**src/rtl/mem_freeze_ctrl.sv**
```systemverilog
// mem_freeze_ctrl
//   Multi-channel pipeline freeze controller. Each of NCH memory channels runs
//   a MOVE/FREEZE/ERR state machine; the CPU is held while any enabled channel
//   is in FREEZE. A channel stuck in FREEZE for TIMEOUT cycles drops to ERR,
//   raises a sticky timeout flag and stops requesting freeze.
//
// Ports
//   clk           rising-edge clock
//   rst           asynchronous active-low reset
//   ch_state      per-channel status, channel i at [3i+2:3i]
//                 (000 FREE, 111 STALL, other HOLD)
//   ch_en         per-channel enable; disabled channel is forced to MOVE
//   err_clr       pulse, clears timeout_err (a simultaneous timeout wins)
//   cnt_clr       pulse, clears freeze_cycles (wins over increment)
//   freeze        OR of freeze_ch
//   freeze_ch     per-channel freeze request (registered state decode)
//   timeout_err   sticky per-channel timeout flags
//   freeze_cycles saturating count of cycles with freeze high
module mem_freeze_ctrl #(
  parameter int unsigned NCH     = 2,
  parameter int unsigned TIMEOUT = 255,
  parameter int unsigned CNT_W   = 16
) (
  input  logic               clk,
  input  logic               rst,
  input  logic [3*NCH-1:0]   ch_state,
  input  logic [NCH-1:0]     ch_en,
  input  logic               err_clr,
  input  logic               cnt_clr,
  output logic               freeze,
  output logic [NCH-1:0]     freeze_ch,
  output logic [NCH-1:0]     timeout_err,
  output logic [CNT_W-1:0]   freeze_cycles
);

  typedef enum logic [1:0] {
    MOVE   = 2'b00,
    FREEZE = 2'b01,
    ERR    = 2'b10
  } state_t;

  localparam logic [2:0]  CODE_FREE  = 3'b000;
  localparam logic [2:0]  CODE_STALL = 3'b111;
  localparam logic [15:0] TCNT_LAST  = 16'(TIMEOUT - 1);

  state_t         state_q [NCH];
  state_t         state_d [NCH];
  logic [15:0]    tcnt_q  [NCH];
  logic [15:0]    tcnt_d  [NCH];
  logic [NCH-1:0] err_q;
  logic [NCH-1:0] err_d;
  logic [2:0]     code;

  always_ff @(posedge clk or negedge rst) begin
    if (!rst) begin
      for (int unsigned i = 0; i < NCH; i++) begin
        state_q[i] <= MOVE;
        tcnt_q[i]  <= '0;
      end
      err_q <= '0;
    end else begin
      for (int unsigned i = 0; i < NCH; i++) begin
        state_q[i] <= state_d[i];
        tcnt_q[i]  <= tcnt_d[i];
      end
      err_q <= err_d;
    end
  end

  always_comb begin
    code  = '0;
    // Clear is applied first so a timeout on the same edge re-sets the flag.
    err_d = err_clr ? '0 : err_q;
    for (int unsigned i = 0; i < NCH; i++) begin
      code       = ch_state[3*i +: 3];
      state_d[i] = state_q[i];
      tcnt_d[i]  = tcnt_q[i];
      if (!ch_en[i]) begin
        state_d[i] = MOVE;
        tcnt_d[i]  = '0;
      end else begin
        unique case (state_q[i])
          MOVE: begin
            if (code == CODE_STALL) begin
              state_d[i] = FREEZE;
              tcnt_d[i]  = '0;
            end
          end
          FREEZE: begin
            if (code == CODE_FREE) begin
              state_d[i] = MOVE;
            end else if (tcnt_q[i] == TCNT_LAST) begin
              state_d[i] = ERR;
              err_d[i]   = 1'b1;
            end else begin
              tcnt_d[i] = tcnt_q[i] + 16'd1;
            end
          end
          ERR: begin
            if (code == CODE_FREE) begin
              state_d[i] = MOVE;
            end
          end
          default: begin
            state_d[i] = MOVE;
            tcnt_d[i]  = '0;
          end
        endcase
      end
    end
  end

  always_comb begin
    freeze_ch = '0;
    for (int unsigned i = 0; i < NCH; i++) begin
      freeze_ch[i] = (state_q[i] == FREEZE);
    end
  end

  assign freeze      = |freeze_ch;
  assign timeout_err = err_q;

  always_ff @(posedge clk or negedge rst) begin
    if (!rst) begin
      freeze_cycles <= '0;
    end else if (cnt_clr) begin
      freeze_cycles <= '0;
    end else if (freeze && (freeze_cycles != '1)) begin
      freeze_cycles <= freeze_cycles + 1'b1;
    end
  end

endmodule

```
**config.mk**
```make
export PLATFORM = ihp-sg13g2
export DESIGN_NAME = mem_freeze_ctrl
export DESIGN_NICKNAME = d
export VERILOG_FILES = /design/src/rtl/mem_freeze_ctrl.sv
export SDC_FILE = /design/constraint.sdc
export NUM_CORES = 1
export LEC_CHECK = 0
export BUFFER_PORTS_ARGS = -buffer_cell sg13g2_buf_2
export CAP_MARGIN = 5
export CORE_ASPECT_RATIO = 1.25
export CORE_MARGIN = 20
export CORE_UTILIZATION = 53
export CTS_CLUSTER_DIAMETER = 40
export DETAILED_ROUTE_END_ITERATION = 10
export PLACE_DENSITY_LB_ADDON = 0.05
export SYNTH_ARGS = -nofsm -noshare
export SYNTH_HDL_FRONTEND = slang
export SYNTH_SLANG_ARGS = --single-unit
export TNS_END_PERCENT = 50
```
**constraint.sdc**
```tcl
create_clock -name clk -period 1.4 [get_ports clk]
set_clock_uncertainty 0.15 [all_clocks]
set_input_delay 0.14 -clock clk [delete_from_list [all_inputs] [get_ports clk]]
set_output_delay 0.14 -clock clk [all_outputs]
set_load 0.005 [all_outputs]
```
==> impl_metrics.csv, run 1 <==
group,metric,value,unit
setup_path,cp-endpoint,"tcnt_q[2]",
status,status,"completed",
sta,drv_fanout,0,
detailed_routing,num_vias,2758,
global_route,grt_pass1_wl,16300,um
global_route,grt_use_total,6.93,%
sta,fmax,761,MHz
floorplanning,start_util,55.1,%
detailed_routing,final_antenna_net_count,0,
setup_path,reg2reg_to,"tcnt_q[2]",
setup_path,rrSetupSlack,90,ps
setup_path,rr_worst_depth,6,
yosys,synth_top_cell_by_area,"dfrbpq_1",
clock_network,cts_made_buffers,9,
final_layout,final_layout_size_suffix_gt1_share,14.5,%
yosys,synthCells,352,
floorplanning,chipHeight,154,um
yosys,syn_nets,364,
placement,gp_congestion,0.504,
floorplanning,dieArea,20100,sq um
yosys,yosysSeqAreaShare,48.2,%
sta,finalHoldViolCount,0,
sta,fin_ws,86.4,ps
detailed_routing,drt_first_iter_violations,142,
detailed_routing,drt_pass1_iterations,4,
power_and_ir_drop,vdd_drop_max,5300,uV
clock_network,clkSinkCount,54,
global_route,antenna_found_initial,0,
worst_hold_path,min_path_type,"in -> reg",
detailed_routing,wl,9810,um
power_and_ir_drop,powerDensity,442,nW/um^2
yosys,syn_area,5480,sq um
final_layout,syn2layout_area_growth,15.9,%
sta,maxSlewViolCount,0,
clock_network,cts-root-buf,"buf_4",
flow_run,drv_cap,0,
clock_network,clockBufferDepth,2,
clock_network,cts-htree-levels,3,
final_layout,diodes,0,
detailed_routing,drc_errors,0,
yosys,yosysMostFrequentCell,"dfrbpq_1",
sta,min_period,1310,ps
setup_path,cp-start-kind,"flop",
setup_path,cp.required,1370,ps
setup_path,endpoint_kind,"flop",
sta,layout_worst_path_cycle_share,93.8,%
clock_network,clk_latency,240,ps
yosys,synth.avg_cell_area,15.6,sq um
yosys,ys_types,30,
floorplanning,nWellTaps,0,
placement,dp_slack,-0.436,ps
yosys,yosys_most_used_dff,"dfrbpq_1",
detailed_routing,wire_per_inst,22.3,um
floorplanning,core,9940,sq um
final_layout,final_nets,452,
power_and_ir_drop,leakage,248,nW
yosys,synth-seq-cells,54,
setup_path,worstPathMaxFanout,6,
placement,hpwl,7530,um
floorplanning,ios,33,
setup_path,arrival,1290,ps
setup_path,critPathLaunch,"tcnt_q[5]",
global_route,grt_remaining_overflow,0,
sta,worstMarginPinSlew,223,ps
sta,setup_viol,0,
yosys,synth_area_leaders,"dfrbpq_1 48%, nor2_1 5.8%, o21ai_1 4.8%",
clock_network,tritoncts,"done",
floorplanning,rows,29,
yosys,yosys_warnings,1,
placement,io_buffers,32,
global_route,grt_max_degree,9,
yosys,synth_commonest_cells,"54 x dfrbpq_1, 44 x nor2_1, 29 x inv_1, 29 x o21ai_1, 24 x a21oi_1",
setup_path,r2r_start,"tcnt_q[5]",
sta,whs,17.2,ps
global_route,grt_pass1_vias,2754,
sta,slew_headroom,91.1,%
setup_path,critical_path_class,"reg -> reg",
yosys,yosysTopAreaCellShare,48.2,%
detailed_routing,vias_per_cell,6.27,
clock_network,cts.clk_slew.worst_paths,50,ps
floorplanning,dieWidth,131,um
[flip-flops by register name (all words and copies together) (netlist names)]
| register | flops |
|---|---|
| tcnt_q | 32 |
| timeout_err | 2 |
| freeze_cycles | 16 |
| state_q | 4 |
[how the worst min path moves through the flow]
stage,to,startpoint,cells past startpoint
CTS,tcnt_q[27],ch_en[0],3
detailed placement,timeout_err[0],timeout_err[0],2
floorplan,freeze_cycles[1],cnt_clr,1
global placement,timeout_err[0],timeout_err[0],2
finish,timeout_err[0],ch_en[0],3
global route,state_q[1],ch_state[4],3
[critical path, cell delays in order, from the launching register on]
cell,delay (ps)
dfrbpq_1,190
and4_1,180
and4_2,210
a22oi_1,110
buf_2,130
nand3_1,70
mux2_1,160
[power breakdown]
group | total [W] | internal, W | switching (W)
sequential | 0.00209 | 0.00209 | 0.00000672
combinational | 0.000149 | 0.0000555 | 0.0000931
clock | 0.000568 | 0.000242 | 0.000326
total | 0.00281 | 0.00238 | 0.000426
[cell usage in the layout, fill, tap and decap left out, types with 8 or more instances in the layout]
cell and count:
nor3_1 14, xnor2_1 9, nand3_1 21, buf_4 12, or2_1 8, buf_2 40
dfrbpq_1 52, nand4_1 16, nor2_1 42, a21oi_1 23, o21ai_1 29, nor2b_1 10
buf_1 37, nor4_1 8, inv_1 29, or3_1 11, nand2_1 18
[timing repair]
action                                  CTS  global route
setup buffers                             0             5
endpoints found under the setup margin    2            35
pin swaps                                 0             4
hold buffers                              6             1
endpoints found under the hold margin    12             1
gates resized for setup                   1            12
cloned                                    0             0
[logic make-up after synthesis]
group	after synthesis	share of synthesized area (%)
and+or+nand+nor	176	30.3
muxes	7	2.32
xor gates and xnor gates	13	3.44
DFF	54	48.2
AOI/OAI and AO/OA	63	11.1
buffers and inverters	39	4.67
[metal layers]
metal   up-vias  routed length (um)  GRT usage, %
Metal5        -                  33             0
Metal2     1234                5430          18.4
Metal3       59                4060          10.4
Metal1     1461                   -             -
Metal4        4                 291        0.0703
[through the flow]
| step | utilization, % | power, W | std cells | instance area [sq um] | TNS (ps) |
|---|---|---|---|---|---|
| final | 63.9 | 0.00281 | 440 | 6360 | 0 |
| after global routing | 63.9 | 0.00290 | 440 | 6360 | -63.8 |
| after CTS | 62.8 | 0.00282 | 434 | 6250 | -12.6 |
| after detailed placement | 60.4 | 0.00226 | 417 | 6000 | -0.436 |
| after global placement | 60.4 | 0.00226 | 417 | 6000 | 0 |
| after floorplan | - | 0.00219 | 352 | 5480 | 0 |
[final cells by class]
cell class	instances	area [sq um]
Inverter	29	161
Multi-Input combinational cell	259	2620
Clock buffer	9	131
Sequential cell	54	2650
Clock inverter	2	10.9
Timing Repair Buffer	87	789
Fill cell	536	3590
(Power assumes the default switching activity.)
==> run 2: changes to the inputs <==
--- a/config.mk
+++ b/config.mk
@@ -9,7 +9,7 @@
 export CAP_MARGIN = 5
 export CORE_ASPECT_RATIO = 1.25
 export CORE_MARGIN = 20
-export CORE_UTILIZATION = 53
+export CORE_UTILIZATION = 40
 export CTS_CLUSTER_DIAMETER = 40
 export DETAILED_ROUTE_END_ITERATION = 10
 export PLACE_DENSITY_LB_ADDON = 0.05
==> run 2 against run 1 <==
Net effect:
- die area is 23% higher
- sequential power hardly changed
- hold slack worse by 7.4 ps
- wire length grew 4.6%
- fmax down 1.2%
- final area up 1.5%
- final cell count grew 4.1%
- combinational power is 6% higher
- worst setup slack lost 16 ps
- non-clock buffer count increased by 18
- critical endpoint is now tcnt_q[19]
- highest routed layer is now Metal4
==> impl_metrics.csv, run 2 (synthesis results as in run 1) <==
group,metric,value,unit
sta,worstMarginPinSlew,239,ps
global_route,grt_pass1_vias,2887,
power_and_ir_drop,leakage,429,nW
power_and_ir_drop,p_sw_share,15.6,%
final_layout,final_nets,470,
detailed_routing,drt_first_iter_violations,88,
setup_path,cp-start-kind,"input pin",
sta,finalHoldViolCount,0,
global_route,top_usage_layer,"Metal2",
flow_run,drv_cap,0,
global_route,grt_pass1_wl,16900,um
detailed_routing,vias_per_cell,6.09,
power_and_ir_drop,clock_power_share,20.6,%
final_layout,top_register,"tcnt_q",
setup_path,endpoint_kind,"flop",
global_route,gr-usage-metal3,9.68,%
final_layout,reg_top3,"tcnt_q: 32 flops, freeze_cycles: 16 flops, state_q: 4 flops",
floorplanning,chipHeight,171,um
power_and_ir_drop,totalPowerFinal,0.00283,W
power_and_ir_drop,p_comb_share,5.6,%
power_and_ir_drop,vdd_drop_max,3530,uV
floorplanning,nWellTaps,0,
clock_network,cts_made_buffers,9,
setup_path,worstPathMaxFanout,8,
floorplanning,start_util,42.2,%
setup_path,arrival,1290,ps
sta,min_period,1330,ps
clock_network,tritoncts,"done",
setup_path,critical_path_class,"in -> reg",
placement,dp_cells,439,
final_layout,layoutNonFillerInstCount,458,
floorplanning,rows,33,
clock_network,cts-htree-levels,3,
detailed_routing,wire_per_inst,22.4,um
sta,setup_viol,0,
detailed_routing,final_antenna_net_count,0,
clock_network,clkSinkCount,54,
floorplanning,ios,33,
clock_network,clk_latency,240,ps
final_layout,final_layout_size_suffix_gt1_share,12.0,%
final_layout,largest_register_ffs,32,
worst_hold_path,min_path_type,"in -> reg",
placement,hpwl,8070,um
floorplanning,dieArea,24700,sq um
sta,layout_worst_path_cycle_share,95.0,%
global_route,use_metal2,14.5,%
global_route,grt_use_total,5.89,%
placement,gp_congestion,0.521,
detailed_routing,wl,10300,um
floorplanning,dieWidth,145,um
clock_network,cts-root-buf,"buf_4",
final_layout,fin_util,49.6,%
sta,whs,9.80,ps
clock_network,clockBufferDepth,2,
clock_network,post-cts-setup-buffers,0,
global_route,antenna_found_initial,0,
sta,maxSlewViolCount,0,
detailed_routing,num_vias,2789,
power_and_ir_drop,total_switching_power,0.000443,W
global_route,grt_remaining_overflow,0,
detailed_routing,drt_pass1_iterations,4,
sta,fmax,752,MHz
power_and_ir_drop,powerDensity,439,nW/um^2
final_layout,syn2layout_area_growth,17.6,%
status,status,"completed",
detailed_routing,drc_errors,0,
sta,rsz0062_at_grt,"yes",
global_route,metal4_usage,0,%
power_and_ir_drop,seq_power_share,73.8,%
final_layout,final_common_cell,"buf_1",
setup_path,cp.required,1360,ps
floorplanning,core,13000,sq um
sta,slew_headroom,90.5,%
final_layout,diodes,0,
sta,drv_fanout,0,
placement,io_buffers,32,
final_layout,mostFrequentLayoutCells,"57 x buf_1, 53 x dfrbpq_1, 43 x nor2_1, 39 x buf_2, 30 x inv_1",
clock_network,cts.clk_slew.worst_paths,50,ps
power_and_ir_drop,internal_power,0.00239,W
global_route,grt_max_degree,9,
run 2: timing repair:
item,in CTS,in global routing
resized for setup,1,6
endpoints found under the hold margin,8,0
pin swaps,0,3
endpoints found under the setup margin,3,16
hold buffers,8,0
run 2: metrics by stage:
| step | instance area (sq um) | TNS, ps | setup slack [ps] |
|---|---|---|---|
| 3_5_place_dp | 6160 | 0 | 14.9 |
| 2_1_floorplan | 5480 | 0 | 29.8 |
| 3_3_place_gp | 6160 | 0 | 5.80 |
| 5_1_grt | 6450 | -52.3 | -37.3 |
| 6_report | 6450 | 0 | 70.0 |
| 4_1_cts | 6440 | 0 | 11.8 |
run 2: area by class of cell:
type / count / area, sq um
Clock buffer: 9 / 131
Fill cell: 789 / 6540
Inverter: 29 / 160
Clock inverter: 2 / 10.9
Timing Repair Buffer: 105 / 913
Multi-Input combinational cell: 259 / 2590
Sequential cell: 54 / 2650
run 2: power groups by stage:
stage	Clock [W]	Combinational (W)	Sequential, W
after CTS	0.000606	0.000157	0.00209
after global placement	0	0.000145	0.00212
after floorplan	0	0.0000624	0.00213
final	0.000584	0.000158	0.00209
after global routing	0.000664	0.000176	0.00209
after detailed placement	0	0.000144	0.00212
run 2: per-layer routing:
metal	routed length (um)	vias up	share of wire, %
Metal1	-	1496	-
Metal3	4730	38	46
Metal2	5280	1255	51
Metal4	257	0	2.5
Metal5	0	-	0
run 2: critical path, cell delays in order:
cell and delay [ps]:
dlygate4sd3_1 340, buf_2 90, nor2_1 40, nor2_1 200, o21ai_1 130, buf_2 140
or3_1 140, a21oi_1 70
run 2: final timing paths:
kind | depth (start not counted) | end | slack (ps) | startpoint
worst min register to register | 1 | state_q[0] | 150 | state_q[1]
max in group asynchronous | 3 | tcnt_q[3] | 720 | rst
worst max-delay path | 8 | tcnt_q[19] | 70 | ch_state[1]
worst min-delay path | 3 | timeout_err[0] | 10 | ch_en[0]
worst max register to register | 7 | tcnt_q[16] | 80 | tcnt_q[19]
min in group asynchronous | 2 | freeze_cycles[13] | 40 | rst
==> run 3: changes to the inputs <==
--- a/config.mk
+++ b/config.mk
@@ -9,7 +9,7 @@
 export CAP_MARGIN = 5
 export CORE_ASPECT_RATIO = 1.25
 export CORE_MARGIN = 20
-export CORE_UTILIZATION = 40
+export CORE_UTILIZATION = 59
 export CTS_CLUSTER_DIAMETER = 40
 export DETAILED_ROUTE_END_ITERATION = 10
 export PLACE_DENSITY_LB_ADDON = 0.05
==> constraint.sdc (replaced) <==
create_clock -name clk -period 1.38 [get_ports clk]
set_clock_uncertainty 0.15 [all_clocks]
set_input_delay 0.138 -clock clk [delete_from_list [all_inputs] [get_ports clk]]
set_output_delay 0.138 -clock clk [all_outputs]
set_load 0.005 [all_outputs]
==> run 3 against run 2 <==
Net effect:
- sequential power is essentially flat
- wire length is 1.6% lower
- final area increased by 0.96%
- first-iteration DRC count is 97% higher
- clock-buffer cell count did not move
- clock power down 2%
- combinational power increased by 7%
- register-to-register slack worse by 30 ps
- sequential share of layout area fell by 0.33 points
- worst setup slack worse by 24 ps
- die area fell by 25%
- largest cell class unchanged
==> impl_metrics.csv, run 3 (synthesis results as in run 1) <==
group,metric,value,unit
power_and_ir_drop,clock_power_share,20.0,%
final_layout,reg_top3,"tcnt_q: 32 flops, freeze_cycles: 16 flops, state_q: 4 flops",
power_and_ir_drop,p_sw_share,15.1,%
flow_run,drv_cap,0,
global_route,grt_use_total,7.49,%
detailed_routing,num_vias,2886,
sta,min_period,1330,ps
final_layout,final_common_cell,"dfrbpq_1",
global_route,grt_pass1_vias,2672,
detailed_routing,drt_pass1_iterations,4,
floorplanning,ios,33,
final_layout,syn2layout_area_growth,18.8,%
setup_path,r2r_start,"state_q[1]",
detailed_routing,wire_per_inst,22.2,um
clock_network,clk_latency,240,ps
placement,gp_congestion,0.489,
final_layout,final_layout_size_suffix_gt1_share,14.5,%
detailed_routing,drt_first_iter_violations,173,
power_and_ir_drop,p_comb_share,5.9,%
setup_path,arrival,1300,ps
floorplanning,dieWidth,126,um
floorplanning,nWellTaps,0,
placement,dp_slack,-0.565,ps
floorplanning,chipHeight,148,um
sta,fmax,750,MHz
sta,setup_tns,0,ps
setup_path,endpoint_kind,"flop",
final_layout,diodes,0,
setup_path,cp_cell_sequence,"nand3b_1, a21o_1, a22oi_1, buf_2, nand3_1, mux2_1",
setup_path,cp.required,1350,ps
sta,rsz0062_at_grt,"yes",
power_and_ir_drop,powerDensity,440,nW/um^2
setup_path,worst-path-buf-inv,1,
clock_network,clockBufferDepth,2,
sta,setup_viol,0,
global_route,grt_max_degree,9,
placement,hpwl,7640,um
floorplanning,core,8770,sq um
setup_path,rrSetupSlack,50,ps
setup_path,crit_family,"compound AO/OA/AOI/OAI gates",
global_route,antenna_found_initial,0,
sta,maxSlewViolCount,0,
sta,drv_fanout,0,
clock_network,cts_made_buffers,9,
floorplanning,dieArea,18700,sq um
power_and_ir_drop,internal_power,0.00243,W
setup_path,cp-start-kind,"flop",
final_layout,top_register,"tcnt_q",
detailed_routing,drc_errors,0,
placement,dp_cells,429,
placement,io_buffers,32,
clock_network,clkSinkCount,54,
final_layout,layoutNonFillerInstCount,454,
clock_network,cts-root-buf,"buf_4",
sta,fin_ws,46.3,ps
final_layout,final_nets,466,
detailed_routing,final_antenna_net_count,0,
setup_path,critPathLaunch,"state_q[1]",
setup_path,critPathMaxStageDelay,210,ps
detailed_routing,vias_per_cell,6.36,
setup_path,worstPathMaxFanout,6,
status,status,"completed",
worst_hold_path,hp-start,"ch_state[4]",
power_and_ir_drop,leakage,169,nW
power_and_ir_drop,total_switching_power,0.000433,W
setup_path,critical_path_class,"reg -> reg",
final_layout,mostFrequentLayoutCells,"51 x dfrbpq_1, 50 x buf_1, 42 x nor2_1, 37 x buf_2",
floorplanning,rows,27,
global_route,grt_remaining_overflow,0,
detailed_routing,wl,10100,um
clock_network,cts-htree-levels,3,
sta,layout_worst_path_cycle_share,96.6,%
power_and_ir_drop,vdd_drop_max,3390,uV
clock_network,cts.clk_slew.worst_paths,50,ps
worst_hold_path,min_path_type,"in -> reg",
floorplanning,start_util,62.5,%
sta,worstMarginPinSlew,269,ps
power_and_ir_drop,seq_power_share,74.1,%
clock_network,tritoncts,"done",
sta,finalHoldViolCount,0,
final_layout,largest_register_ffs,32,
setup_path,crit_slowest_cell,"dfrbpq_2",
global_route,grt_pass1_wl,15900,um
sta,slew_headroom,89.3,%
==> run 3: worst paths after layout <==
path / end / cells after the start
min: state_q[1] / 3
min reg2reg: state_q[0] / 1
max reg2reg: tcnt_q[10] / 6
min in group asynchronous: tcnt_q[22] / 2
max in group asynchronous: tcnt_q[4] / 4
max: tcnt_q[10] / 6
==> run 3: final cells by class <==
cell class,instances,area [sq um]
multi-input cells,259,2630
fillers,422,2260
clock buffers,9,131
inverters,29,161
clock inverters,2,10.9
flip-flops and latches,54,2650
repair buffers,101,927
==> run 3: power by group through the flow <==
stage | sequential, W | combinational, W | clock, W
finish | 0.00212 | 0.000169 | 0.000574
floorplan | 0.00216 | 0.0000633 | 0
global route | 0.00212 | 0.000184 | 0.000645
CTS | 0.00212 | 0.000160 | 0.000594
global placement | 0.00215 | 0.000139 | 0
detailed placement | 0.00215 | 0.000142 | 0
==> run 3: timing repair <==
action                                  4_1_cts  5_1_grt
endpoints found under the hold margin        12        0
resized for setup                             1       15
endpoints found under the setup margin        3       30
setup buffers                                 2        3
hold buffers                                  9        0
pin swaps                                     0       10
==> run 3: stage by stage <==
step	area, sq um	power (W)	hold slack, ps	util [%]
2_1_floorplan	5480	0.00222	46.7	-
3_3_place_gp	6110	0.00229	135	69.7
3_5_place_dp	6110	0.00230	140	69.7
4_1_cts	6420	0.00288	17.3	73.2
5_1_grt	6510	0.00295	22.3	74.3
6_report	6510	0.00287	38.8	74.3
==> run 3: layer usage <==
layer   vias up  wire (um)  track usage [%]
Metal3       97       4070             10.5
Metal4        2        513                0
Metal1     1488          -                -
Metal2     1299       5500             20.8
Metal5        -         13                0
==> run 3: worst reg2reg max path, stage delays in order, from the launching register on <==
cell and delay, ps:
dfrbpq_2 210, nand3b_1 140, a21o_1 160, a22oi_1 140, buf_2 140, nand3_1 110
mux2_1 160
